[src/rtl/pipe_ctrl_pkg.sv]
// Shared pipeline-control constants: control polarities, PC reset address and
// the controller state encodings.
package pipe_ctrl_pkg;

  localparam logic JUMP = 1'b1;
  localparam logic HOLD = 1'b1;
  localparam logic RST  = 1'b1;

  localparam int unsigned INI_ADDR_W = 32;
  localparam logic [INI_ADDR_W-1:0] INI_INST_ADDR = 32'h0000_0000;

  typedef enum logic {
    CTRL_IDLE     = 1'b0,
    CTRL_DIV_WAIT = 1'b1
  } ctrl_state_t;

endpackage

[src/rtl/pipe_ctrl_div_watchdog.sv]
// Divide watchdog: counts DIV_WAIT cycles and flags the final allowed cycle.
module div_watchdog #(
  parameter int unsigned TIMEOUT = 64
) (
  input  logic clk,
  input  logic rst,
  input  logic clr,
  input  logic en,
  output logic expire_c
);

  localparam int unsigned CNT_W = $clog2(TIMEOUT + 1);

  logic [CNT_W-1:0] cnt;

  always_ff @(posedge clk) begin
    if (rst) begin
      cnt <= '0;
    end else if (clr) begin
      cnt <= '0;
    end else if (en) begin
      cnt <= cnt + CNT_W'(1);
    end
  end

  // High during the TIMEOUT-th cycle spent waiting.
  assign expire_c = en & (cnt == CNT_W'(TIMEOUT - 1));

endmodule

[src/rtl/pipe_ctrl.sv]
// Pipeline controller: arbitrates PC redirects against stalls, holds one
// pending redirect, the trap return address and the divide wait state.
module pipe_ctrl
  import pipe_ctrl_pkg::*;
#(
  parameter int unsigned ADDR_W      = 32,
  parameter int unsigned DIV_TIMEOUT = 64
) (
  input  logic              clk,
  input  logic              rst,
  input  logic              ex_jump_req,
  input  logic [ADDR_W-1:0] ex_jump_addr,
  input  logic [ADDR_W-1:0] ex_pc,
  input  logic              mret_req,
  input  logic              irq_req,
  input  logic [ADDR_W-1:0] irq_vec,
  input  logic              mem_stall_req,
  input  logic              div_start,
  input  logic              div_done,
  output logic              jump_o,
  output logic [ADDR_W-1:0] jump_addr_o,
  output logic              hold_o,
  output logic              flush_o,
  output logic              irq_ack_o,
  output logic [ADDR_W-1:0] epc_o,
  output logic              in_trap_o,
  output logic              div_err_o
);

  ctrl_state_t       state;
  logic              pend_v;
  logic              pend_mret;
  logic [ADDR_W-1:0] pend_addr;
  logic [ADDR_W-1:0] epc;
  logic              in_trap;

  logic              in_wait;
  logic              wd_expire;
  logic              in_reset;
  logic              hold_c;
  logic              take_irq;
  logic              take_pend;
  logic              take_mret;
  logic              take_jump;
  logic              redirect_c;
  logic [ADDR_W-1:0] target_c;
  logic [ADDR_W-1:0] irq_epc_c;

  assign in_wait  = (state == CTRL_DIV_WAIT);
  assign in_reset = (rst == RST);

  div_watchdog #(
    .TIMEOUT (DIV_TIMEOUT)
  ) u_div_watchdog (
    .clk      (clk),
    .rst      (rst),
    .clr      ((state == CTRL_IDLE) & div_start),
    .en       (in_wait),
    .expire_c (wd_expire)
  );

  // Stall and redirect arbitration; redirects only happen when not held.
  always_comb begin
    hold_c     = mem_stall_req | div_start | (in_wait & ~div_done & ~wd_expire);
    take_irq   = ~hold_c & irq_req & ~in_trap;
    take_pend  = ~hold_c & ~take_irq & pend_v;
    take_mret  = ~hold_c & ~take_irq & ~pend_v & mret_req;
    take_jump  = ~hold_c & ~take_irq & ~pend_v & ~mret_req & ex_jump_req;
    redirect_c = take_irq | take_pend | take_mret | take_jump;
    target_c   = '0;
    if (take_irq) begin
      target_c = irq_vec;
    end else if (take_pend) begin
      target_c = pend_addr;
    end else if (take_mret) begin
      target_c = epc;
    end else if (take_jump) begin
      target_c = ex_jump_addr;
    end
    irq_epc_c = pend_v ? pend_addr : (ex_jump_req ? ex_jump_addr : ex_pc);
  end

  // Everything is forced low while reset is asserted.
  always_comb begin
    jump_o      = ~in_reset & redirect_c;
    jump_addr_o = in_reset ? '0 : target_c;
    hold_o      = ~in_reset & hold_c;
    flush_o     = ~in_reset & redirect_c;
    irq_ack_o   = ~in_reset & take_irq;
    epc_o       = in_reset ? '0 : epc;
    in_trap_o   = ~in_reset & in_trap;
    div_err_o   = ~in_reset & wd_expire & ~div_done;
  end

  always_ff @(posedge clk) begin
    if (in_reset) begin
      state     <= CTRL_IDLE;
      pend_v    <= 1'b0;
      pend_mret <= 1'b0;
      pend_addr <= ADDR_W'(INI_INST_ADDR);
      epc       <= ADDR_W'(INI_INST_ADDR);
      in_trap   <= 1'b0;
    end else begin
      case (state)
        CTRL_IDLE:     if (div_start) state <= CTRL_DIV_WAIT;
        CTRL_DIV_WAIT: if (div_done | wd_expire) state <= CTRL_IDLE;
        default:       state <= CTRL_IDLE;
      endcase

      if (take_irq) begin
        epc     <= irq_epc_c;
        in_trap <= 1'b1;
        pend_v  <= 1'b0;
      end else if (take_pend) begin
        pend_v <= 1'b0;
        if (pend_mret) in_trap <= 1'b0;
      end else if (take_mret) begin
        in_trap <= 1'b0;
      end

      // Requests seen during a stall wait in the pending slot; mret wins.
      if (hold_c) begin
        if (mret_req) begin
          pend_v    <= 1'b1;
          pend_mret <= 1'b1;
          pend_addr <= epc;
        end else if (ex_jump_req) begin
          pend_v    <= 1'b1;
          pend_mret <= 1'b0;
          pend_addr <= ex_jump_addr;
        end
      end
    end
  end

endmodule

[config.mk]
export PLATFORM = ihp-sg13g2
export DESIGN_NAME = pipe_ctrl
export DESIGN_NICKNAME = d
export VERILOG_FILES = /design/src/rtl/pipe_ctrl_pkg.sv /design/src/rtl/pipe_ctrl_div_watchdog.sv /design/src/rtl/pipe_ctrl.sv
export SDC_FILE = /design/constraint.sdc
export NUM_CORES = 1
export LEC_CHECK = 0
export BUFFER_PORTS_ARGS = -buffer_cell sg13g2_buf_2
export CAP_MARGIN = 20
export CORE_MARGIN = 20
export CORE_UTILIZATION = 50
export DETAILED_ROUTE_END_ITERATION = 10
export GPL_ROUTABILITY_DRIVEN = 0
export PLACE_DENSITY = 0.77
export SLEW_MARGIN = 0
export SYNTH_ARGS = -nofsm -noshare
export SYNTH_HDL_FRONTEND = slang
export SYNTH_SLANG_ARGS = --single-unit
[constraint.sdc]
create_clock -name clk -period 1.85 [get_ports clk]
set_clock_uncertainty 0.15 [all_clocks]
set_input_delay 0.185 -clock clk [delete_from_list [all_inputs] [get_ports clk]]
set_output_delay 0.185 -clock clk [all_outputs]
set_load 0.03 [all_outputs]
# Word-level counts from Yosys, hierarchy flattened
# Cells that the tools add are included.
op_classes:
  n_addsub: 1
  eq_ne: 2
  n_mux: 24
  bitwise: 33
  n_reduce_logical: 5
ops:
  columns: ["op", "count"]
  rows:
  - ["32-bit 2-to-1 mux", 10]
  - ["1-bit bitwise AND", 18]
  - ["1-bit 2-to-1 mux", 13]
  - ["1-bit inverter", 9]
  - ["7-bit by 1-bit adder with 7-bit output, second input constant", 1]
  - ["7-bit by 6-bit == test with 1-bit output, second input constant", 1]
  - ["1-bit OR", 6]
  - ["2-bit AND reduction", 2]
  - ["3-bit inequality test, second input constant", 1]
  - ["3-bit nonzero test", 1]
  - ["1-bit case mux with 2 select lines", 1]
  - ["2-bit nonzero test", 1]
  - ["2-bit OR reduction", 1]
totals:
  register_bits: 75
  input_bits: 104
  output_inout_bits: 70
  elab_cells: 72

# Depth between registers and ports, before layout
# Gate-level depths: netlist (run 1).
depth:
  depth_word: 18
  ltp_mapped: 9
  mapped_depth_nobuf: 5

# Hierarchy
# A second synthesis (run 1) with hierarchy kept.
hier_totals:
  hier_cells: 720
  area_unflattened_um2: 10310.6
modules_own_cells:
  columns: ["module", "instances", "cells_per_inst", "area_each_um2", "seq_area_each_um2"]
  rows:
  - ["pipe_ctrl", 1, 685, 9695.5, 3331.2]
  - ["div_watchdog", 1, 35, 615.1, 342.9]

# Worst setup path before layout (run 1)
# OpenSTA, ideal clock, no wires.
synth_timing:
  kind: "reg-to-output"
  startpoint: "register u_div_watchdog.cnt[1]"
  endpoint: "output port jump_o"
  arrival_time_ps: 1356
  required_time_ps: 1515
  path_slack_ps: 159
  stages_incl_launch_ff: 9
  n_path_buf: 3
  cell_sequence: "dfrbpq_1 nand4_1 o21ai_1 buf_4 and2_1 buf_1 nand2b_2 a21oi_1 buf_1"
synth_between:
  elab_chain_len: 15
  elab_cells_between_ends: 19
  cone_classes: "eq/ne (1); bitwise (18)"
synth_lines:
  columns: ["element", "line_no", "source"]
  rows:
  - ["start: declaration", "pipe_ctrl_div_watchdog.sv:14", "logic [CNT_W-1:0] cnt;"]
  - ["start signal: assignment", "pipe_ctrl_div_watchdog.sv:22", "cnt <= cnt + CNT_W'(1);"]
  - ["7-bit by 6-bit == test with 1-bit output *", "pipe_ctrl_div_watchdog.sv:27", "assign expire_c = en & (cnt == CNT_W'(TIMEOUT - 1));"]
  - ["1-bit bitwise AND *", "pipe_ctrl_div_watchdog.sv:27", null]
  - ["1-bit inverter *", "pipe_ctrl.sv:64", "hold_c = mem_stall_req | div_start | (in_wait & ~div_done & ~wd_expire);"]
  - ["1-bit bitwise AND *", "pipe_ctrl.sv:64", null]
  - ["1-bit OR *", "pipe_ctrl.sv:64", null]
  - ["1-bit inverter *", null, null]
  - ["1-bit bitwise AND (2 in a row)", "pipe_ctrl.sv:65", "take_irq = ~hold_c & irq_req & ~in_trap;"]
  - ["1-bit inverter", "pipe_ctrl.sv:66, pipe_ctrl.sv:67, pipe_ctrl.sv:68", null]
  - ["1-bit bitwise AND", "pipe_ctrl.sv:66, pipe_ctrl.sv:67, pipe_ctrl.sv:68", null]
  - ["1-bit bitwise AND (on tied branches)", "pipe_ctrl.sv:66, pipe_ctrl.sv:67, pipe_ctrl.sv:68", null]
  - ["1-bit OR, or another cell as far along", "pipe_ctrl.sv:69", "redirect_c = take_irq | take_pend | take_mret | take_jump;"]
  - ["1-bit OR or 1-bit bitwise AND (tied branches)", "pipe_ctrl.sv:69, pipe_ctrl.sv:68", null]
  - ["1-bit OR *", "pipe_ctrl.sv:69", null]
  - ["1-bit bitwise AND *", null, null]
  - ["end: declaration", "pipe_ctrl.sv:20", "output logic jump_o,"]
# Every way passes the cells marked *; elsewhere a longest branch is shown, timed or not.

# Worst setup path in the final report (run 1)
layout_timing:
  startpoint: "register u_div_watchdog.cnt[2]"
  endpoint: "output port jump_addr_o[21]"
layout_between:
  elab_chain_len: 18
  elab_cells_between_ends: 20
  cone_classes: "eq/ne (1); mux (5); bitwise (14)"
layout_lines:
  columns: ["element", "line_no", "source"]
  rows:
  - ["7-bit by 6-bit == test with 1-bit output *", "pipe_ctrl_div_watchdog.sv:27", null]
  - ["1-bit bitwise AND *", "pipe_ctrl_div_watchdog.sv:27", null]
  - ["1-bit inverter *", "pipe_ctrl.sv:64", null]
  - ["1-bit bitwise AND *", "pipe_ctrl.sv:64", null]
  - ["1-bit OR *", "pipe_ctrl.sv:64", null]
  - ["1-bit inverter *", null, null]
  - ["1-bit bitwise AND (2 in a row)", "pipe_ctrl.sv:65", null]
  - ["1-bit inverter", "pipe_ctrl.sv:66, pipe_ctrl.sv:67, pipe_ctrl.sv:68", null]
  - ["1-bit bitwise AND", "pipe_ctrl.sv:66, pipe_ctrl.sv:67, pipe_ctrl.sv:68", null]
  - ["1-bit bitwise AND", "pipe_ctrl.sv:67, pipe_ctrl.sv:68", null]
  - ["1-bit bitwise AND (2 in a row)", "pipe_ctrl.sv:68", "take_jump = ~hold_c & ~take_irq & ~pend_v & ~mret_req & ex_jump_req;"]
  - ["32-bit 2-to-1 mux", "pipe_ctrl.sv:77", "end else if (take_jump) begin"]
  - ["32-bit 2-to-1 mux", "pipe_ctrl.sv:75", "end else if (take_mret) begin"]
  - ["32-bit 2-to-1 mux", "pipe_ctrl.sv:73", "end else if (take_pend) begin"]
  - ["32-bit 2-to-1 mux *", "pipe_ctrl.sv:71", "if (take_irq) begin"]
  - ["32-bit 2-to-1 mux *", "pipe_ctrl.sv:86", "jump_addr_o = in_reset ? '0 : target_c;"]
  - ["end: declaration", "pipe_ctrl.sv:21", "output logic [ADDR_W-1:0] jump_addr_o,"]
# Marks and branches as above.

==> results of run 1 <==
-- logic make-up (layout without fill, tap and decap cells) --
kind of cell | after synthesis | after routing | share of synthesized area [%]
other | 1 | 75 | 0.0717
muxes | 6 | 6 | 1.07
DFF | 75 | 75 | 36.3
buffers and inverters | 80 | 334 | 10.3
xor gates and xnor gates | 5 | 5 | 0.717
and+or+nand+nor | 387 | 387 | 32.5
AOI/OAI and AO/OA | 202 | 202 | 19.0
-- cell type report --
| cell class | count | share of cell area [%] |
|---|---|---|
| sequential | 75 | 26.2 |
| multi-input combinational | 600 | 39.7 |
| clock buffer | 17 | 5.33 |
| inverter | 8 | 0.310 |
| clock inverter | 5 | 0.194 |
| tie | 75 | 3.87 |
| timing repair buffer | 304 | 24.4 |
-- worst register-to-register path: stages, from the launching register on --
cell and delay (ns):
dfrbpq_2 0.19, nand4_1 0.14, o21ai_1 0.21, buf_2 0.14, buf_1 0.08, buf_2 0.09
a21oi_1 0.07, buf_1 0.15, buf_1 0.16, and3_1 0.11, nor3_1 0.10
-- metrics by stage --
step	setup TNS, ns	total power, mW	util [%]	hold slack, ns	instances
after detailed placement	0	2.93	62.8	0.150	1039
after global placement	0	2.92	62.8	0.147	1039
after floorplan	0	2.75	-	0.131	830
after CTS	-1.64	4.85	71.1	0.00629	1074
after global routing	-4.15	5.01	72.7	0.0135	1084
final	-0.769	4.86	72.7	0.0242	1084
-- final timing paths --
check / start / endpoint / slack, ns / cells after the start
worst min-delay path: div_start / u_div_watchdog.cnt[4]$_SDFFE_PP0P_ / 0.02 / 4
worst min register to register: epc[0]$_SDFFE_PP0P_ / epc[0]$_SDFFE_PP0P_ / 0.16 / 2
worst max-delay path: u_div_watchdog.cnt[2]$_SDFFE_PP0P_ / jump_addr_o[21] / -0.06 / 8
worst max register to register: u_div_watchdog.cnt[2]$_SDFFE_PP0P_ / pend_addr[13]$_SDFFE_PP0P_ / 0.12 / 10
-- power by group --
group	switching, mW	total [mW]	internal (mW)
clock	0.559	1.86	1.30
sequential	0.0298	2.33	2.30
combinational	0.368	0.678	0.309
total	0.957	4.86	3.91
-- layout by cell type, fill, tap and decap left out, types with 5 or more instances in the layout --
cell,instances
nor2_2,6
o21ai_1,58
nand2_1,130
a21oi_2,17
and3_1,28
buf_8,33
buf_1,96
inv_1,13
a22oi_1,28
nand2b_1,30
a21o_1,5
nor3_1,44
buf_2,163
dfrbpq_1,71
buf_16,26
tiehi,75
and2_1,29
a221oi_1,5
nor2_1,49
a21oi_1,89
nand2_2,17
nor2b_1,39
mux2_1,6
-- sequential cells by signal, summed over array words and instances, names as in the netlist --
| register | flops |
|---|---|
| pend_addr | 32 |
| epc | 32 |
| pend_mret | 1 |
| in_trap | 1 |
| pend_v | 1 |
| u_div_watchdog.cnt | 7 |
| in_wait | 1 |
-- what timing repair did --
item / in CTS / in global routing
setup endpoints to repair: 35 / 38
hold endpoints to repair: 1 / 0
setup buffers: 14 / 11
pin swaps: 53 / 11
cloned: 0 / 0
hold buffers: 1 / 0
gates resized for setup: 99 / 38
-- metal layers --
layer	share of wire (%)	global-route usage, %	routed length, um	vias up
Metal5	0	0	0	-
Metal4	4.0	0.162	1050	0
Metal2	54	27.2	14200	2751
Metal1	-	-	-	3198
Metal3	42	15.8	11100	151
==> results.json, run 1 <==
{
  "status": "complete, but fails checks",
  "violations": "fanout limit, setup timing",
  "tap_cells": 0,
  "clkTransAtPathRegs_ns": 0.03,
  "core_area_um2": 19300,
  "multi_input_area_um2": 5580,
  "rows": 36,
  "yosysSeqAreaShare_pct": 36.3,
  "dpl_cell_area_um2": 12200,
  "place_ws_ns": 0.0813,
  "synth.top_cell.area_share_pct": 36.3,
  "drc": 0,
  "diodes": 0,
  "end_kind": "output pin",
  "wl_per_cell_um": 24.3,
  "syn_inst": 756,
  "rsz0062_at_grt": "true",
  "hp-class": "in2reg",
  "finalMaxSlewViolations": 0,
  "io_pins": 174,
  "htree_levels": 4,
  "dr.first_iter.drc_count": 336,
  "cap_violations": 0,
  "cp_top_family": "compound AO/OA/AOI/OAI gates",
  "die_x_um": 182,
  "period_needed_ns": 1.91,
  "antenna_found_initial": 0,
  "ir_drop_uv": 3410,
  "die_h_um": 182,
  "slew_headroom_pct": 90.0,
  "clk_latency_ns": 0.29,
  "syn2layout_area_growth_pct": 38.7,
  "worstSetupPathType": "reg2out",
  "die_area_um2": 33200,
  "ys_seq_elements": 75,
  "first_global_vias": 6092,
  "grt_pass1_wl_mm": 40.5,
  "path_cells": "nand4_1, o21ai_1, and4_2, buf_8, buf_16, a22oi_1, a21oi_2, buf_8",
  "fillers": 916,
  "final_cell_area_um2": 14100,
  "cts_tree": "built",
  "finalWorstSetupSlack_ns": -0.0573,
  "dp_hpwl_mm": 20.2,
  "cts-root-buf": "buf_8",
  "start_util_pct": 52.4,
  "synth.cell_area_um2": 10100,
  "drt_wl_total_mm": 26.3,
  "ys_types": 33,
  "total_leakage_power_nw": 446,
  "clock-sinks": 75,
  "final_nets": 1185,
  "syn_avg_cell_area_um2": 13.4,
  "yosysWarnings": 1,
  "cp_slowest_stage_delay_ns": 0.25,
  "ys_top_cells_by_area": "dfrbpq_1 (36%), nand2_1 (10%), a21oi_1 (9.5%), o21ai_1 (5.2%), buf_8 (4.9%)",
  "cp.arrival_ns": 1.57,
  "ant_nets": 0,
  "cts_made_buffers": 17,
  "globalRouteOverflowTotal": 0,
  "cp.buffers_inverters": 3,
  "worstPathRequired_ns": 1.51,
  "power_density_nw_per_um2": 346,
  "viasPerCell": 5.63,
  "synth_common_cells": "nand2_1 (146), a21oi_1 (106), dfrbpq_1 (75), o21ai_1 (58), nor2_1 (54)",
  "cts_max_path_buffers": 2,
  "crit_slowest_cell": "and4_2",
  "grtUsageTotal_pct": 10.5,
  "post_route_cells_drive_above_1_share_pct": 25.3,
  "io_buffers": 173,
  "hold_viol": 0,
  "start_kind": "register",
  "dr.pass1.iters": 4,
  "setup_violations": 31,
  "max_freq_mhz": 524,
  "seqCellArea_um2": 3680,
  "via_count": 6100,
  "crit_top_cell": "buf_8",
  "synth.most_common_cell": "nand2_1",
  "yosysTopAreaCell": "dfrbpq_1",
  "crit_path_max_fanout": 5,
  "period_share_pct": 103,
  "drv_fanout": 1,
  "grt_max_degree": 17,
  "tightest_slew_ns": 0.250,
  "synth_flop_cell": "dfrbpq_1"
}
No activity file was read; power rests on OpenSTA's default activity.
==> inputs of run 2 (changes only) <==
--- a/config.mk
+++ b/config.mk
@@ -7,11 +7,13 @@
 export LEC_CHECK = 0
 export BUFFER_PORTS_ARGS = -buffer_cell sg13g2_buf_2
 export CAP_MARGIN = 20
+export CELL_PAD_IN_SITES_DETAIL_PLACEMENT = 0
+export CELL_PAD_IN_SITES_GLOBAL_PLACEMENT = 1
 export CORE_MARGIN = 20
-export CORE_UTILIZATION = 50
+export CORE_UTILIZATION = 41
 export DETAILED_ROUTE_END_ITERATION = 10
 export GPL_ROUTABILITY_DRIVEN = 0
-export PLACE_DENSITY = 0.77
+export PLACE_DENSITY_LB_ADDON = 0.1
 export SLEW_MARGIN = 0
 export SYNTH_ARGS = -nofsm -noshare
 export SYNTH_HDL_FRONTEND = slang
==> run 2 against run 1 <==
The run still ends with fanout limit, setup timing unresolved. Die area grew 17%. Sequential cell count unchanged. Via count up 0.43%. Final cell count is 1.2% higher. Critical path type unchanged. Critical path depth stayed put. Setup slack worse by 0.0067 ns. Wire length rose by 4.8%. Sequential power barely moved. Global-route usage shrank 1.0 points. Largest cell class unchanged. First-iteration DRC count is 9.8% higher. Design area down 0.36%. Highest routed layer is now Metal5. Hold slack gained 0.0058 ns.
==> results.json, run 2 (same netlist as run 1, synthesis figures left out) <==
{
  "cts_max_path_buffers": 2,
  "power_density_nw_per_um2": 347,
  "final_cell_area_um2": 14000,
  "cap_violations": 0,
  "place_ws_ns": 0.0667,
  "period_share_pct": 103,
  "violations": "fanout limit, setup timing",
  "cts_made_buffers": 17,
  "cp_slowest_stage_delay_ns": 0.19,
  "syn2layout_area_growth_pct": 38.2,
  "grt_max_degree": 17,
  "grtUsageTotal_pct": 9.44,
  "seqCellArea_um2": 3680,
  "worstPathRequired_ns": 1.51,
  "start_util_pct": 42.7,
  "largestRegisters": "epc (32), pend_addr (32), u_div_watchdog.cnt (7)",
  "first_global_vias": 6236,
  "r2r_cells": 10,
  "tap_cells": 0,
  "die_x_um": 197,
  "crit_path_max_fanout": 8,
  "clock-sinks": 75,
  "clkTransAtPathRegs_ns": 0.03,
  "worstSetupPathType": "reg2out",
  "start_kind": "register",
  "core_area_um2": 23700,
  "drv_fanout": 1,
  "min_from": "ex_jump_addr[23]",
  "ant_nets": 0,
  "total_leakage_power_nw": 700,
  "antenna_found_initial": 0,
  "layout_common_cells": "buf_2 (174), nand2_1 (130), buf_1 (100)",
  "drt_wl_total_mm": 27.6,
  "finalWorstSetupSlack_ns": -0.0640,
  "clk_latency_ns": 0.29,
  "die_h_um": 197,
  "grt_pass1_wl_mm": 42.4,
  "whs_path_depth": 4,
  "io_buffers": 173,
  "multi_input_area_um2": 5560,
  "cp_top_family": "buffers and inverters",
  "crit_top_cell": "buf_2",
  "setup_violations": 34,
  "final_nets": 1198,
  "viasPerCell": 5.58,
  "cp.buffers_inverters": 3,
  "cp.arrival_ns": 1.58,
  "hold_viol": 0,
  "globalRouteOverflowTotal": 0,
  "drc": 0,
  "worst_hold_slack_ns": 0.0300,
  "tightest_slew_ns": 0.279,
  "cts_tree": "built",
  "fillers": 1366,
  "reg2reg_from": "u_div_watchdog.cnt[1]$_SDFFE_PP0P_",
  "rows": 40,
  "crit_slowest_cell": "o21ai_1",
  "period_needed_ns": 1.91,
  "dp_hpwl_mm": 21.8,
  "status": "complete, but fails checks",
  "end_kind": "output pin",
  "dpl_cell_area_um2": 12200,
  "crit_start": "u_div_watchdog.cnt[1]$_SDFFE_PP0P_",
  "finalMaxSlewViolations": 0,
  "wl_per_cell_um": 25.2,
  "dr.first_iter.drc_count": 369,
  "via_count": 6126,
  "die_area_um2": 38900,
  "htree_levels": 4,
  "ir_drop_uv": 11100,
  "rsz0062_at_grt": "true",
  "cts-root-buf": "buf_8",
  "diodes": 0,
  "min_to": "pend_addr[23]$_SDFFE_PP0P_",
  "max_freq_mhz": 522,
  "dr.pass1.iters": 4,
  "path_cells": "nand4_1, o21ai_1, buf_2, and2_2, buf_2, a22oi_1, a21oi_1, buf_2",
  "r2r-end": "pend_addr[13]$_SDFFE_PP0P_",
  "io_pins": 174,
  "layout_commonest_cell": "buf_2",
  "slew_headroom_pct": 88.9,
  "r2r_slack_ns": 0.14,
  "post_route_cells_drive_above_1_share_pct": 25.1,
  "hp-class": "in2reg"
}
[run 2: cell count changes in the layout (fill, tap and decap cells not counted), sizes merged]
| cell | previous run | this run |
|---|---|---|
| dlygate4sd3 | 1 | 5 |
| buf | 320 | 329 |
[run 2: power by group]
part           internal [mW]  total [mW]  switching [mW]
registers               2.30        2.33          0.0323
clock network           1.30        1.86           0.556
logic                  0.305       0.676           0.370
[run 2: routing by layer]
layer   global-route usage, %  routed length [um]  vias to the layer above
Metal5                      0                   4                        -
Metal4                  0.399                 875                        3
Metal3                   14.1               11500                      141
Metal2                   24.5               15200                     2765
Metal1                      -                   -                     3217
[run 2: layout make-up]
| class | instances | area share [%] |
|---|---|---|
| clock buffer | 17 | 5.35 |
| clock inverter | 5 | 0.194 |
| inverter | 8 | 0.311 |
| multi-input combinational | 600 | 39.7 |
| sequential | 75 | 26.3 |
| tie | 75 | 3.89 |
| timing repair buffer | 317 | 24.2 |
[run 2: worst min-delay path: stages]
cell and delay (ns):
buf_2 0.07, nand2b_1 0.04, and3_1 0.12, nor3_1 0.03
[run 2: worst max-delay path by stage]
stage | depth (start not counted) | slack [ns] | endpoint
after detailed placement | 8 | 0.07 | jump_addr_o[24]
after global placement | 8 | 0.14 | jump_addr_o[21]
after floorplan | 8 | 0.16 | jump_o
final | 8 | -0.06 | jump_addr_o[24]
after CTS | 9 | -0.08 | jump_addr_o[10]
after global routing | 9 | -0.17 | jump_addr_o[2]
[run 2: metrics by stage]
stage / instances / TNS, ns / power [mW] / util [%]
after CTS: 1089 / -1.66 / 4.87 / 58.2
after global routing: 1097 / -5.02 / 5.03 / 59.0
after floorplan: 830 / 0 / 2.75 / -
after detailed placement: 1041 / 0 / 2.95 / 51.5
final: 1097 / -1.20 / 4.86 / 59.0
after global placement: 1040 / 0 / 2.94 / 51.5
[run 2: timing repair]
item / CTS / global route
hold endpoints to repair: 1 / 0
cloned: 0 / 0
setup buffers: 21 / 8
hold buffers: 5 / 0
gates resized for setup: 89 / 19
pin swaps: 40 / 11
setup endpoints to repair: 34 / 35
